## config.mk

```make
export PLATFORM = asap7
export DESIGN_NAME = cost_func_unit
export DESIGN_NICKNAME = d
export VERILOG_FILES = /design/src/rtl/cost_func_unit.sv
export SDC_FILE = /design/constraint.sdc
export NUM_CORES = 1
export LEC_CHECK = 0
export BUFFER_PORTS_ARGS = -buffer_cell BUFx2_ASAP7_75t_R
export CAP_MARGIN = 40
export CELL_PAD_IN_SITES_DETAIL_PLACEMENT = 0
export CELL_PAD_IN_SITES_GLOBAL_PLACEMENT = 1
export CORE_MARGIN = 1
export CORE_UTILIZATION = 49
export CORNER = TC
export DETAILED_ROUTE_END_ITERATION = 8
export PLACE_DENSITY = 0.95
export SLEW_MARGIN = 40
export SYNTH_ARGS = -nofsm -noshare
export SYNTH_HDL_FRONTEND = slang
export SYNTH_SLANG_ARGS = --single-unit
export TNS_END_PERCENT = 50
```

## constraint.sdc

```tcl
# times in ps, capacitances in fF
create_clock -name clock -period 1220 [get_ports clock]
set_clock_uncertainty 20 [all_clocks]
set_input_delay 183 -clock clock [delete_from_list [all_inputs] [get_ports clock]]
set_output_delay 183 -clock clock [all_outputs]
set_load 1 [all_outputs]
```

## src/rtl/cost_func_unit.sv

```systemverilog
// Piecewise-linear sigmoid + squared-error cost unit sequencing nominal/perturbed passes.
// Optional error counter is built when COST_ERR_COUNT_EN is defined.
module cost_func_unit #(
  parameter int QN           = 6,
  parameter int QM           = 11,
  parameter int BITWIDTH     = QN + QM + 1,
  parameter int PULSE_CYCLES = 2,
  parameter int ERR_CNT_W    = 16
) (
  input  logic                 clock,
  input  logic                 reset,
  input  logic                 dataReadyP,
  input  logic [BITWIDTH-1:0]  networkOutput,
  input  logic                 modelOutput,
  input  logic                 trainingReady,
  input  logic                 clrCount,
  output logic [BITWIDTH-1:0]  costFunc,
  output logic                 newCostFunc,
  output logic                 prediction,
  output logic                 predValid,
  output logic [ERR_CNT_W-1:0] errCount,
  output logic                 busy,
  output logic [2:0]           state_dbg
);

  typedef enum logic [2:0] {IDLE, SIGM, SQR, PULSE, WAIT_TRAIN} state_t;

  localparam int PCW = $clog2(PULSE_CYCLES + 1);
  localparam logic [BITWIDTH-1:0] A_MAX  = {1'b0, {(BITWIDTH-1){1'b1}}};
  localparam logic [BITWIDTH-1:0] A_MIN  = {1'b1, {(BITWIDTH-1){1'b0}}};
  localparam logic [BITWIDTH-1:0] A_FIVE = BITWIDTH'(5 * 2**QM);
  localparam logic [BITWIDTH-1:0] A_BRK  = BITWIDTH'(19 * 2**(QM-3));
  localparam logic [BITWIDTH-1:0] A_ONE  = BITWIDTH'(2**QM);
  localparam logic [BITWIDTH-1:0] C_HI   = BITWIDTH'(27 * 2**(QM-5));
  localparam logic [BITWIDTH-1:0] C_MID  = BITWIDTH'(5 * 2**(QM-3));
  localparam logic [BITWIDTH-1:0] C_LO   = BITWIDTH'(2**(QM-1));
  localparam logic [QM:0]         S_ONE  = (QM+1)'(2**QM);
  localparam logic [QM:0]         S_HALF = (QM+1)'(2**(QM-1));

  state_t               state, state_nxt;
  logic                 pass_q, pass_nxt;
  logic                 dr_q, dr_q2;
  logic [PCW-1:0]       pcnt_q;
  logic [BITWIDTH-1:0]  x_q;
  logic [QM:0]          s_q;
  logic                 m_q;
  logic                 start;

  logic [BITWIDTH-1:0]  a;
  logic [QM:0]          y, s;
  logic [QM+1:0]        target, e, mag;
  logic [2*QM+3:0]      sq;
  logic                 pred_n;

  // Start uses only registered copies of dataReadyP, so no combinational path to state.
  assign start = (state == IDLE) && dr_q && !dr_q2;

  always_comb begin
    a = x_q;
    if (x_q[BITWIDTH-1]) a = (x_q == A_MIN) ? A_MAX : -x_q;
    if (a >= A_FIVE)     y = S_ONE;
    else if (a >= A_BRK) y = (QM+1)'((a >> 5) + C_HI);
    else if (a >= A_ONE) y = (QM+1)'((a >> 3) + C_MID);
    else                 y = (QM+1)'((a >> 2) + C_LO);
    s = x_q[BITWIDTH-1] ? S_ONE - y : y;
  end

  always_comb begin
    target = m_q ? {1'b0, S_ONE} : '0;
    e      = target - {1'b0, s_q};
    mag    = e[QM+1] ? -e : e;
    sq     = (2*QM+4)'(mag) * (2*QM+4)'(mag);
    pred_n = (s_q >= S_HALF);
  end

  always_comb begin
    state_nxt = state;
    pass_nxt  = pass_q;
    case (state)
      IDLE:       if (start) state_nxt = SIGM;
      SIGM:       state_nxt = SQR;
      SQR:        state_nxt = PULSE;
      PULSE: begin
        if (pcnt_q == PCW'(PULSE_CYCLES - 1)) begin
          if (!pass_q) begin
            state_nxt = IDLE;
            pass_nxt  = 1'b1;
          end else begin
            state_nxt = WAIT_TRAIN;
          end
        end
      end
      WAIT_TRAIN: begin
        if (trainingReady) begin
          state_nxt = IDLE;
          pass_nxt  = 1'b0;
        end
      end
      default:    state_nxt = IDLE;
    endcase
  end

  always_ff @(posedge clock or negedge reset) begin
    if (!reset) begin
      state      <= IDLE;
      pass_q     <= 1'b0;
      dr_q       <= 1'b0;
      dr_q2      <= 1'b0;
      pcnt_q     <= '0;
      x_q        <= '0;
      s_q        <= '0;
      m_q        <= 1'b0;
      costFunc   <= '0;
      prediction <= 1'b0;
      predValid  <= 1'b0;
    end else begin
      state     <= state_nxt;
      pass_q    <= pass_nxt;
      dr_q      <= dataReadyP;
      dr_q2     <= dr_q;
      pcnt_q    <= (state == PULSE) ? pcnt_q + PCW'(1) : '0;
      predValid <= 1'b0;
      if (start) x_q <= networkOutput;
      if (state == SIGM) begin
        s_q <= s;
        m_q <= modelOutput;
      end
      if (state == SQR) begin
        costFunc <= BITWIDTH'(sq >> QM);
        if (!pass_q) begin
          prediction <= pred_n;
          predValid  <= 1'b1;
        end
      end
    end
  end

`ifdef COST_ERR_COUNT_EN
  logic [ERR_CNT_W-1:0] err_q;

  // Clear has priority over a same-cycle increment.
  always_ff @(posedge clock or negedge reset) begin
    if (!reset)                  err_q <= '0;
    else if (clrCount)           err_q <= '0;
    else if (state == SQR && !pass_q && (pred_n != m_q) && !(&err_q))
                                 err_q <= err_q + ERR_CNT_W'(1);
  end

  assign errCount = err_q;
`else
  logic unused_clr;
  assign unused_clr = clrCount;
  assign errCount   = '0;
`endif

  assign newCostFunc = (state == PULSE);
  assign busy        = (state != IDLE);
  assign state_dbg   = state;

endmodule
```

==> impl_results.md, run 1 <==
* Status: finished, final reports clean
* Worst Hold Class: reg2reg
* Sequential share of the synthesized area at 17.3%
* Clock Tree Root: BUFx4
* Hold_buf cts at 0
* Synth Register Bits at 54
* Setup crit end kind: flip-flop
* Grt ovf at 0
* Fin. max-slew vios at 0
* First-pass GRT wire length at 3410 um
* Worst-path clk slew at 36 ps
* Post-DR vias/cell at 7.10
* Setup ws final at between 150 and 200 ps
* Die Wd at between 15 and 20 um
* Syn Inst Count at between 900 and 1000
* Hold Path Depth at 1
* Layout Utilization at 52.0%
* DIE AREA at approximately 300 sq um
* Overall Global Routing Usage at between 8 and 9%
* Period utilization at 84.7%
* DR iter-0 viols at around 240
* Vias at just over 8000
* GPL Wtd Cong at approximately 0.55
* Hold Crit Start: dr_q
* Antenna Cells at 0
* Slew headroom at between 40% and 50%
* Final #Nets at between 1000 and 1500
* Postcts setup bufs at 0
* RSZ-0062 raised after global routing: no
* Port Buffers at 42
* Worst Tran Pin Value at around 180 ps
* Drt drc at 0
* Sum Neg Setup Slack at 0 ps
* Largest family of logic cells by synthesized area: simple AND/OR/NAND/NOR gates
* Post-synthesis compound-gate area fraction at 19.8%
* Ys async rst share at 100%
* DRT Wirelength at 2010 um
* Clock Latency Late Sink at between 60 and 70 ps
* Ratio of cells with drive above 1 in the final layout at 33.8%
* CTS H-Tree Depth at 2
* Vias in the first global route at roughly 7700
* Cell row count at 57
* Endpoints failing setup at 0
* Critical path peak fanout at 10
* Worst setup SP type: flip-flop
* Main synth FF type: DFFASRHQNx1
* Worst EP required at roughly 1200 ps
* Largest net degree at the start of global routing at 55
* Area growth syn-to-layout at 4.67%
* Core box area at between 200 and 250 sq um
* Finished Layout Cells at 1154
* Worst setup path start: s_q[2]
* Placed cells at 1146
* Resized Gates After CTS at 0
* CP arrival at ~1100 ps
* Cell Area, Synth at around 120 sq um
* Post-DP HPWL at around 1600 um
* Worst-case reg-to-reg path depth at 22
* Num ports at between 60 and 70
* Xor/xnor share of the synthesized area at approximately an eighth
* Minimum clock period at just over 1000 ps
* TritonCTS clock tree: built
* Number of routed nets with antenna violations at 0
* Clock Sinks at 54
* Adder-cell share of the synthesized area at between 10% and 20%
* Vert. Die Dim at 17.5 um
* Synthesized area per cell at ~0.12 sq um
* Simple-gate portion of the synthesized area at 26.2%
* Max-cap viol count at 0
* Drt wl/cell at 1.74 um
* Setup CP Type: reg2reg
* Initial core utilization at about half
* FMAX at 967 MHz
* Num CTS Buffers at 5
* Post-synth cell types at slightly below 50
* Critical R2R Launch: s_q[2]
* Drt first pass iters at 4
* Clock Tree Buf Depth at 2
* Synth warn at 1
* Pre-CTS WS at 197 ps
* Final Hold Fails at 0
==> worst max-delay path, cell delays in order, from the launching register on <==
cell and delay [ps]:
DFFASRHQNx1 93, AND5x2 56, AND5x1 53, OR3x1 50
AND3x1 42, FAx1 80, INVx1 39, XNOR2x2 43
XNOR2x2 31, FAx1 41, INVx1 18, FAx1 40
INVx1 19, FAx1 103, OR2x2 46, MAJx2 34
MAJx2 31, MAJx2 34, OA21x2 32, MAJx2 30
MAJx2 28, XNOR2x2 28, OA21x2 20
==> synthesized netlist by cell type (2+ instances only) <==
| cell | instances | area (sq um) |
|---|---|---|
| INVx1 | 134 | 5.86 |
| OA21x2 | 40 | 4.08 |
| OAI21x1 | 20 | 2.33 |
| BUFx2 | 67 | 4.88 |
| AO211x2 | 5 | 1.17 |
| AND5x1 | 8 | 0.933 |
| NAND3x1 | 8 | 1.28 |
| AOI211x1 | 12 | 2.10 |
| OR4x1 | 9 | 0.919 |
| AO32x1 | 7 | 0.816 |
| AO21x1 | 68 | 5.95 |
| OR3x1 | 36 | 3.15 |
| AOI221x1 | 4 | 0.816 |
| AND5x2 | 2 | 0.583 |
| MAJx2 | 37 | 4.86 |
| AO221x1 | 4 | 0.583 |
| OA31x2 | 3 | 0.656 |
| AND3x1 | 57 | 4.99 |
| NOR2x1 | 45 | 3.94 |
| FAx1 | 58 | 11.8 |
| BUFx6f | 3 | 0.437 |
| OR2x2 | 20 | 1.75 |
| AOI21x1 | 13 | 1.52 |
| OA211x2 | 16 | 1.87 |
| OR3x2 | 2 | 0.204 |
| AND2x2 | 71 | 6.21 |
| XOR2x2 | 35 | 5.61 |
| DFFASRHQNx1 | 54 | 20.5 |
| XNOR2x2 | 57 | 9.14 |
| AND4x1 | 19 | 1.94 |
| NAND2x1 | 53 | 4.64 |
| BUFx3 | 3 | 0.262 |
==> layout by cell type (no fill, tap or decap), types with 37 or more instances in the layout <==
master       Yosys  final
AND2x2          71     71
AND3x1          57     57
AO21x1          68     68
BUFx2           67     42
DFFASRHQNx1     54     54
FAx1            58     58
INVx1          134    134
MAJx2           37     37
NAND2x1         53     53
NOR2x1          45     45
OA21x2          40     40
TIEHIx1          1     54
XNOR2x2         57     57
==> flip-flops by register name (all words and copies together) (netlist names) <==
name        cells
pass_q          1
dr_q2           1
predValid       1
pcnt_q          2
state_dbg       3
m_q             1
prediction      1
dr_q            1
costFunc       13
x_q            18
s_q            12
==> final cells by class <==
class	count	area, sq um
Sequential cell	54	20.5
Multi-Input combinational cell	722	85.9
Inverter	136	6.02
Clock buffer	5	0.510
Clock inverter	3	0.744
Tap cell	114	3.32
Tie cell	75	3.28
Timing Repair Buffer	45	3.32
Fill cell	1265	114
==> worst paths after layout <==
kind | end | slack (ps)
max | costFunc[10] | 186
min | dr_q2 | 32
max reg2reg | costFunc[10] | 186
min reg2reg | dr_q2 | 32
max in group asynchronous | x_q[17] | 1002
min in group asynchronous | costFunc[7] | 129
==> routing by layer <==
metal  GRT usage [%]  vias up  wire [um]
M4              1.54       55        132
M1                 -     3171          -
M2              17.0     4593        696
M7                 0        -          0
M5              1.65        0         49
M6                 0        0          0
M3              18.9      376       1130
==> through the flow <==
stage | hold WS [ps] | instance area [sq um]
floorplan | 30.4 | 121
global placement | 32.3 | 122
detailed placement | 33.2 | 122
CTS | 31.6 | 124
global route | 33.5 | 124
finish | 32.0 | 124
==> cell families (layout without fill, tap and decap cells) <==
kind of cell,count (synthesis),after routing
buf+inv,209,189
other cells,2,75
xor+xnor,93,93
flops,54,54
compound gates,201,201
simple gates,333,333
fa+ha+maj,95,95
Power of run 1 is left out: the tool's default activity adds up to more than one toggle a clock period on the data nets, which glitch-free logic cannot reach.
==> inputs of run 2 (changes only) <==
clock period = 1030 ps   (was 1220 ps; I/O delays follow)
==> impl_results.md, run 2 (synthesis results as in run 1) <==
* Grt ovf at 0
* Pre-CTS WS at ~49 ps
* Worst setup SP type: flip-flop
* Port Buffers at between 40 and 50
* Worst setup path start: s_q[0]
* Most frequent cells in the layout: 134 x INVx1, 71 x AND2x2, 68 x AO21x1
* Antenna Cells at 0
* Worst Hold Class: reg2reg
* Status: finished, final reports clean
* Worst-case reg-to-reg path depth at 23
* FMAX at 1010 MHz
* Final Hold Fails at 0
* Sum Neg Setup Slack at 0 ps
* Hold_buf cts at 0
* Vert. Die Dim at 17.5 um
* GPL Wtd Cong at ~0.55
* R2R Path End: costFunc[9]
* Vias at between 8000 and 9000
* DRT Wirelength at 2040 um
* RSZ-0062 raised after global routing: no
* Max reg flops at 18
* Worst EP required at about 1100 ps
* Clock Latency Late Sink at 65 ps
* DR iter-0 viols at ~250
* Drt first pass iters at 3
* Vias in the first global route at ~7900
* Post-DP HPWL at between 1500 and 2000 um
* Num CTS Buffers at 5
* First-pass GRT wire length at 3480 um
* Largest registers: x_q x18, costFunc x13, s_q x12
* Largest net degree at the start of global routing at 55
* Postcts setup bufs at 0
* Clock Tree Buf Depth at 2
* Drt drc at 0
* Clock Sinks at 54
* Number of routed nets with antenna violations at 0
* Cell row count at 57
* Drt wl/cell at 1.74 um
* Max-cap viol count at 0
* Final #Nets at 1136
* R2r setup slk at 41 ps
* TritonCTS clock tree: built
* Period utilization at between 90% and 100%
* Slew headroom at between 40% and 50%
* CTS H-Tree Depth at 2
* Initial core utilization at 49.7%
* Post-DR vias/cell at 7.02
* Critical R2R Launch: s_q[0]
* DIE AREA at around 310 sq um
* Ratio of cells with drive above 1 in the final layout at between 30% and 40%
* Area growth syn-to-layout at 6.13%
* Core box area at 238 sq um
* Overall Global Routing Usage at between 8 and 9%
* Setup crit end kind: flip-flop
* Worst setup path end: costFunc[9]
* Filler cells at about 1300
* Critical path peak fanout at 10
* Endpoints failing setup at 0
* Hold Path Depth at 1
* Resized Gates After CTS at 0
* Fin. max-slew vios at 0
* Commonest non-fill, non-tap cell in the layout: INVx1
* Worst Tran Pin Value at ~170 ps
* Die Wd at roughly 18 um
* Clock Tree Root: BUFx4
* CP arrival at a little over 1000 ps
* Worst-path clk slew at about 36 ps
* Num ports at between 60 and 70
* Minimum clock period at 989 ps
* Setup CP Type: reg2reg
* Largest reg by FF count: x_q
* Setup ws final at 41.3 ps
-- run 2: cell types whose count changed in the layout (fill, tap and decap cells not counted) --
cell / delta
BUFx16f: +1
BUFx12f: +1
BUFx3: +13
-- run 2: area by class of cell --
| cell class | count | area, sq um | area share (%) |
|---|---|---|---|
| tap | 114 | 3.32 | 2.65 |
| timing repair buffer | 60 | 5.04 | 4.03 |
| tie | 75 | 3.28 | 2.62 |
| sequential | 54 | 20.5 | 16.3 |
| multi-input combinational | 722 | 85.9 | 68.5 |
| clock buffer | 5 | 0.510 | 0.407 |
| inverter | 136 | 6.02 | 4.81 |
| clock inverter | 3 | 0.744 | 0.594 |
-- run 2: worst min-delay path by stage --
stage,start,to,slack [ps]
floorplan,dr_q,dr_q2,30
detailed placement,dr_q,dr_q2,34
finish,dr_q,dr_q2,33
global placement,dr_q,dr_q2,32
global route,dr_q,dr_q2,35
CTS,dr_q,dr_q2,33
-- run 2: metrics by stage --
step,utilization (%),cell area [sq um],std cells,hold slack [ps]
after global routing,52.7,125,1169,35.2
after CTS,52.5,125,1167,32.7
final,52.7,125,1169,33.2
after global placement,51.9,123,1159,32.2
after detailed placement,51.9,123,1159,33.7
after floorplan,-,121,1060,30.4
-- run 2: worst max-delay path, stage by stage, from the launching register on --
cell,delay (ps)
DFFASRHQNx1,86
AND5x2,50
AND5x1,53
OR3x1,50
AND3x1,42
FAx1,82
INVx1,39
XNOR2x2,43
XNOR2x2,31
FAx1,37
INVx1,17
FAx1,22
INVx1,19
FAx1,103
OR2x2,39
MAJx2,28
MAJx2,29
MAJx2,35
OA21x2,27
OA21x2,26
OA21x2,24
OAI22x1,15
XNOR2x2,42
OA21x2,23
-- run 2: per-layer routing --
layer | wire length (um) | vias to the layer above | global-route usage [%]
M1 | - | 3201 | -
M7 | 0 | - | 0
M5 | 46 | 0 | 1.53
M6 | 0 | 0 | 0
M2 | 712 | 4611 | 17.3
M3 | 1150 | 340 | 19.4
M4 | 129 | 49 | 1.55
Power of run 2 is left out for the same reason.
==> inputs of run 3 (changes only) <==
ABC_AREA = 1   (was unset)
HOLD_SLACK_MARGIN = 12.0   (was unset)
PLACE_DENSITY = 0.89   (was 0.95)
==> impl_results.md, run 3 <==
* Main synth FF type: DFFASRHQNx1
* First-pass GRT wire length at 3170 um
* Commonest non-fill, non-tap cell in the layout: INVx1
* Cell row count at 56
* Synth warn at 1
* Final #Nets at 1176
* Syn Inst Count at about 1000
* Largest area contributor in the netlist: DFFASRHQNx1
* Vias at about 7600
* Ys async rst share at 100%
* Hold_buf cts at 0
* Fin. max-slew vios at 0
* Clock Latency Late Sink at 65 ps
* Port Buffers at 42
* Core box area at around 230 sq um
* Synthesized area per cell at between 0.1 and 0.15 sq um
* Resized Gates After CTS at 0
* Vert. Die Dim at between 15 and 20 um
* Highest metal used: M5
* R2r setup slk at 74 ps
* Filler cells at ~1300
* Area contributors post-synth: DFFASRHQNx1 18%, XOR2x2 12%, FAx1 10%, NOR2x1 9.7%, INVx1 7.3%
* Largest reg by FF count: x_q
* Endpoints failing setup at 0
* Largest registers: x_q x18, costFunc x13, s_q x12
* GPL Wtd Cong at between 0.5 and 0.6
* Status: finished, final reports clean
* Sum Neg Setup Slack at 0 ps
* DRT Wirelength at 1870 um
* Drt first pass iters at 4
* Area growth syn-to-layout at 6.73%
* Most frequent cells in the layout: 193 x INVx1, 129 x NOR2x1, 89 x XOR2x2
* Max reg flops at 18
* Drt wl/cell at 1.55 um
* Num CTS Buffers at 5
* Clock Tree Root: BUFx4
* Wire length on M3 at 1030 um
* R2R Path End: costFunc[9]
* CTS H-Tree Depth at 2
* Slew headroom at 40.0%
* Largest net degree at the start of global routing at 55
* Hold Path Depth at 1
* Cell Area, Synth at 116 sq um
* Max-cap viol count at 0
* Sequential share of the synthesized area at between 10% and 20%
* RSZ-0062 raised after global routing: no
* TritonCTS clock tree: built
* Initial core utilization at between 50% and 60%
* Clock Tree Buf Depth at 2
* Worst-path clk slew at between 30 and 40 ps
* DR iter-0 viols at 166
* DIE AREA at roughly 300 sq um
* Hold Crit Endpoint: dr_q2
* Critical path peak fanout at 10
* Worst-case reg-to-reg path depth at 27
* Postcts setup bufs at 0
* Area share of the largest cell type after synthesis at 17.6%
* Period utilization at around 93%
* FMAX at approximately 1000 MHz
* Most frequent cells after synthesis: 193 x INVx1, 129 x NOR2x1, 89 x XOR2x2
* Post-DP HPWL at 1600 um
* Overall Global Routing Usage at about 7.8%
* Clock Sinks at 54
* Routed M2 length at ~680 um
* Worst setup SP type: flip-flop
* Drt drc at 0
* CP arrival at 985 ps
* M4 wire len at 114 um
* Post-synth cell types at 38
* Post-DR vias/cell at approximately 6.3
* Setup crit end kind: flip-flop
* Worst EP required at about 1100 ps
* Hold Crit Start: dr_q
* Die Wd at roughly 17 um
* Grt ovf at 0
* Vias in the first global route at 7256
* Num ports at 65
* Antenna Cells at 0
* Number of routed nets with antenna violations at 0
* Ratio of cells with drive above 1 in the final layout at about a quarter
* Minimum clock period at about 960 ps
* Setup CP Type: reg2reg
* Worst Hold Class: reg2reg
* Final Hold Fails at 0
* Worst Tran Pin Value at just under 200 ps
* Most frequent cell after synthesis: INVx1
* Critical R2R Launch: s_q[3]
* Synth Register Bits at 54
run 3: worst max-delay path, cell delays in order (launching register included):
cell         delay [ps]
DFFASRHQNx1          86
NAND2x1              23
NOR2x2               19
NAND2x2              16
OAI21x1              47
INVx2                25
AO21x1               28
XOR2x2               55
INVx1                19
AND2x2               30
FAx1                 55
INVx1                27
XOR2x2               32
XOR2x2               36
FAx1                 41
INVx1                18
FAx1                 40
INVx1                20
FAx1                 68
XOR2x2               45
AO21x1               28
AO21x1               30
NAND2x1              15
OAI21x1              14
AO21x1               24
AO21x1               22
XOR2x2               33
AO21x1               17
run 3: worst max-delay path by stage:
| stage | from | end |
|---|---|---|
| CTS | s_q[1] | costFunc[9] |
| finish | s_q[3] | costFunc[9] |
| floorplan | s_q[0] | costFunc[9] |
| global placement | s_q[1] | costFunc[9] |
| detailed placement | s_q[3] | costFunc[9] |
| global route | s_q[1] | costFunc[9] |
run 3: area by class of cell:
class / instances / area [sq um] / area share, %
timing repair buffer: 49 / 3.85 / 3.11
clock buffer: 5 / 0.510 / 0.412
multi-input combinational: 711 / 83.4 / 67.3
tap: 112 / 3.27 / 2.64
inverter: 198 / 8.73 / 7.05
tie: 75 / 3.28 / 2.65
clock inverter: 3 / 0.350 / 0.283
sequential: 54 / 20.5 / 16.5
run 3: kinds of logic (layout without fill, tap and decap cells):
family / Yosys count / count (layout) / synth area share (%)
AOI/OAI and AO/OA: 189 / 189 / 17.0
xor gates and xnor gates: 111 / 111 / 15.4
adders and majority gates: 61 / 61 / 10.5
buffers and inverters: 243 / 255 / 10.4
DFF: 54 / 54 / 17.6
other: 2 / 75 / 0.0754
and+or+nand+nor: 350 / 350 / 28.9
run 3: stage by stage:
stage | utilization (%) | std cells | worst slack, ps | hold slack, ps | area, sq um
after floorplan | - | 1083 | 110 | 28.1 | 119
after global placement | 52.8 | 1195 | 77.4 | 29.3 | 122
after detailed placement | 53.0 | 1199 | 77.4 | 30.1 | 123
after CTS | 53.4 | 1207 | 69.8 | 28.5 | 124
after global routing | 53.4 | 1207 | 28.4 | 29.4 | 124
final | 53.4 | 1207 | 73.7 | 27.7 | 124
run 3: per-layer routing:
| metal | track usage (%) | up-vias |
|---|---|---|
| M1 | - | 3037 |
| M2 | 16.5 | 4192 |
| M3 | 17.6 | 299 |
| M4 | 1.49 | 46 |
| M5 | 1.68 | 0 |
| M6 | 0 | 0 |
| M7 | 0 | - |
Power of run 3 is left out for the same reason.
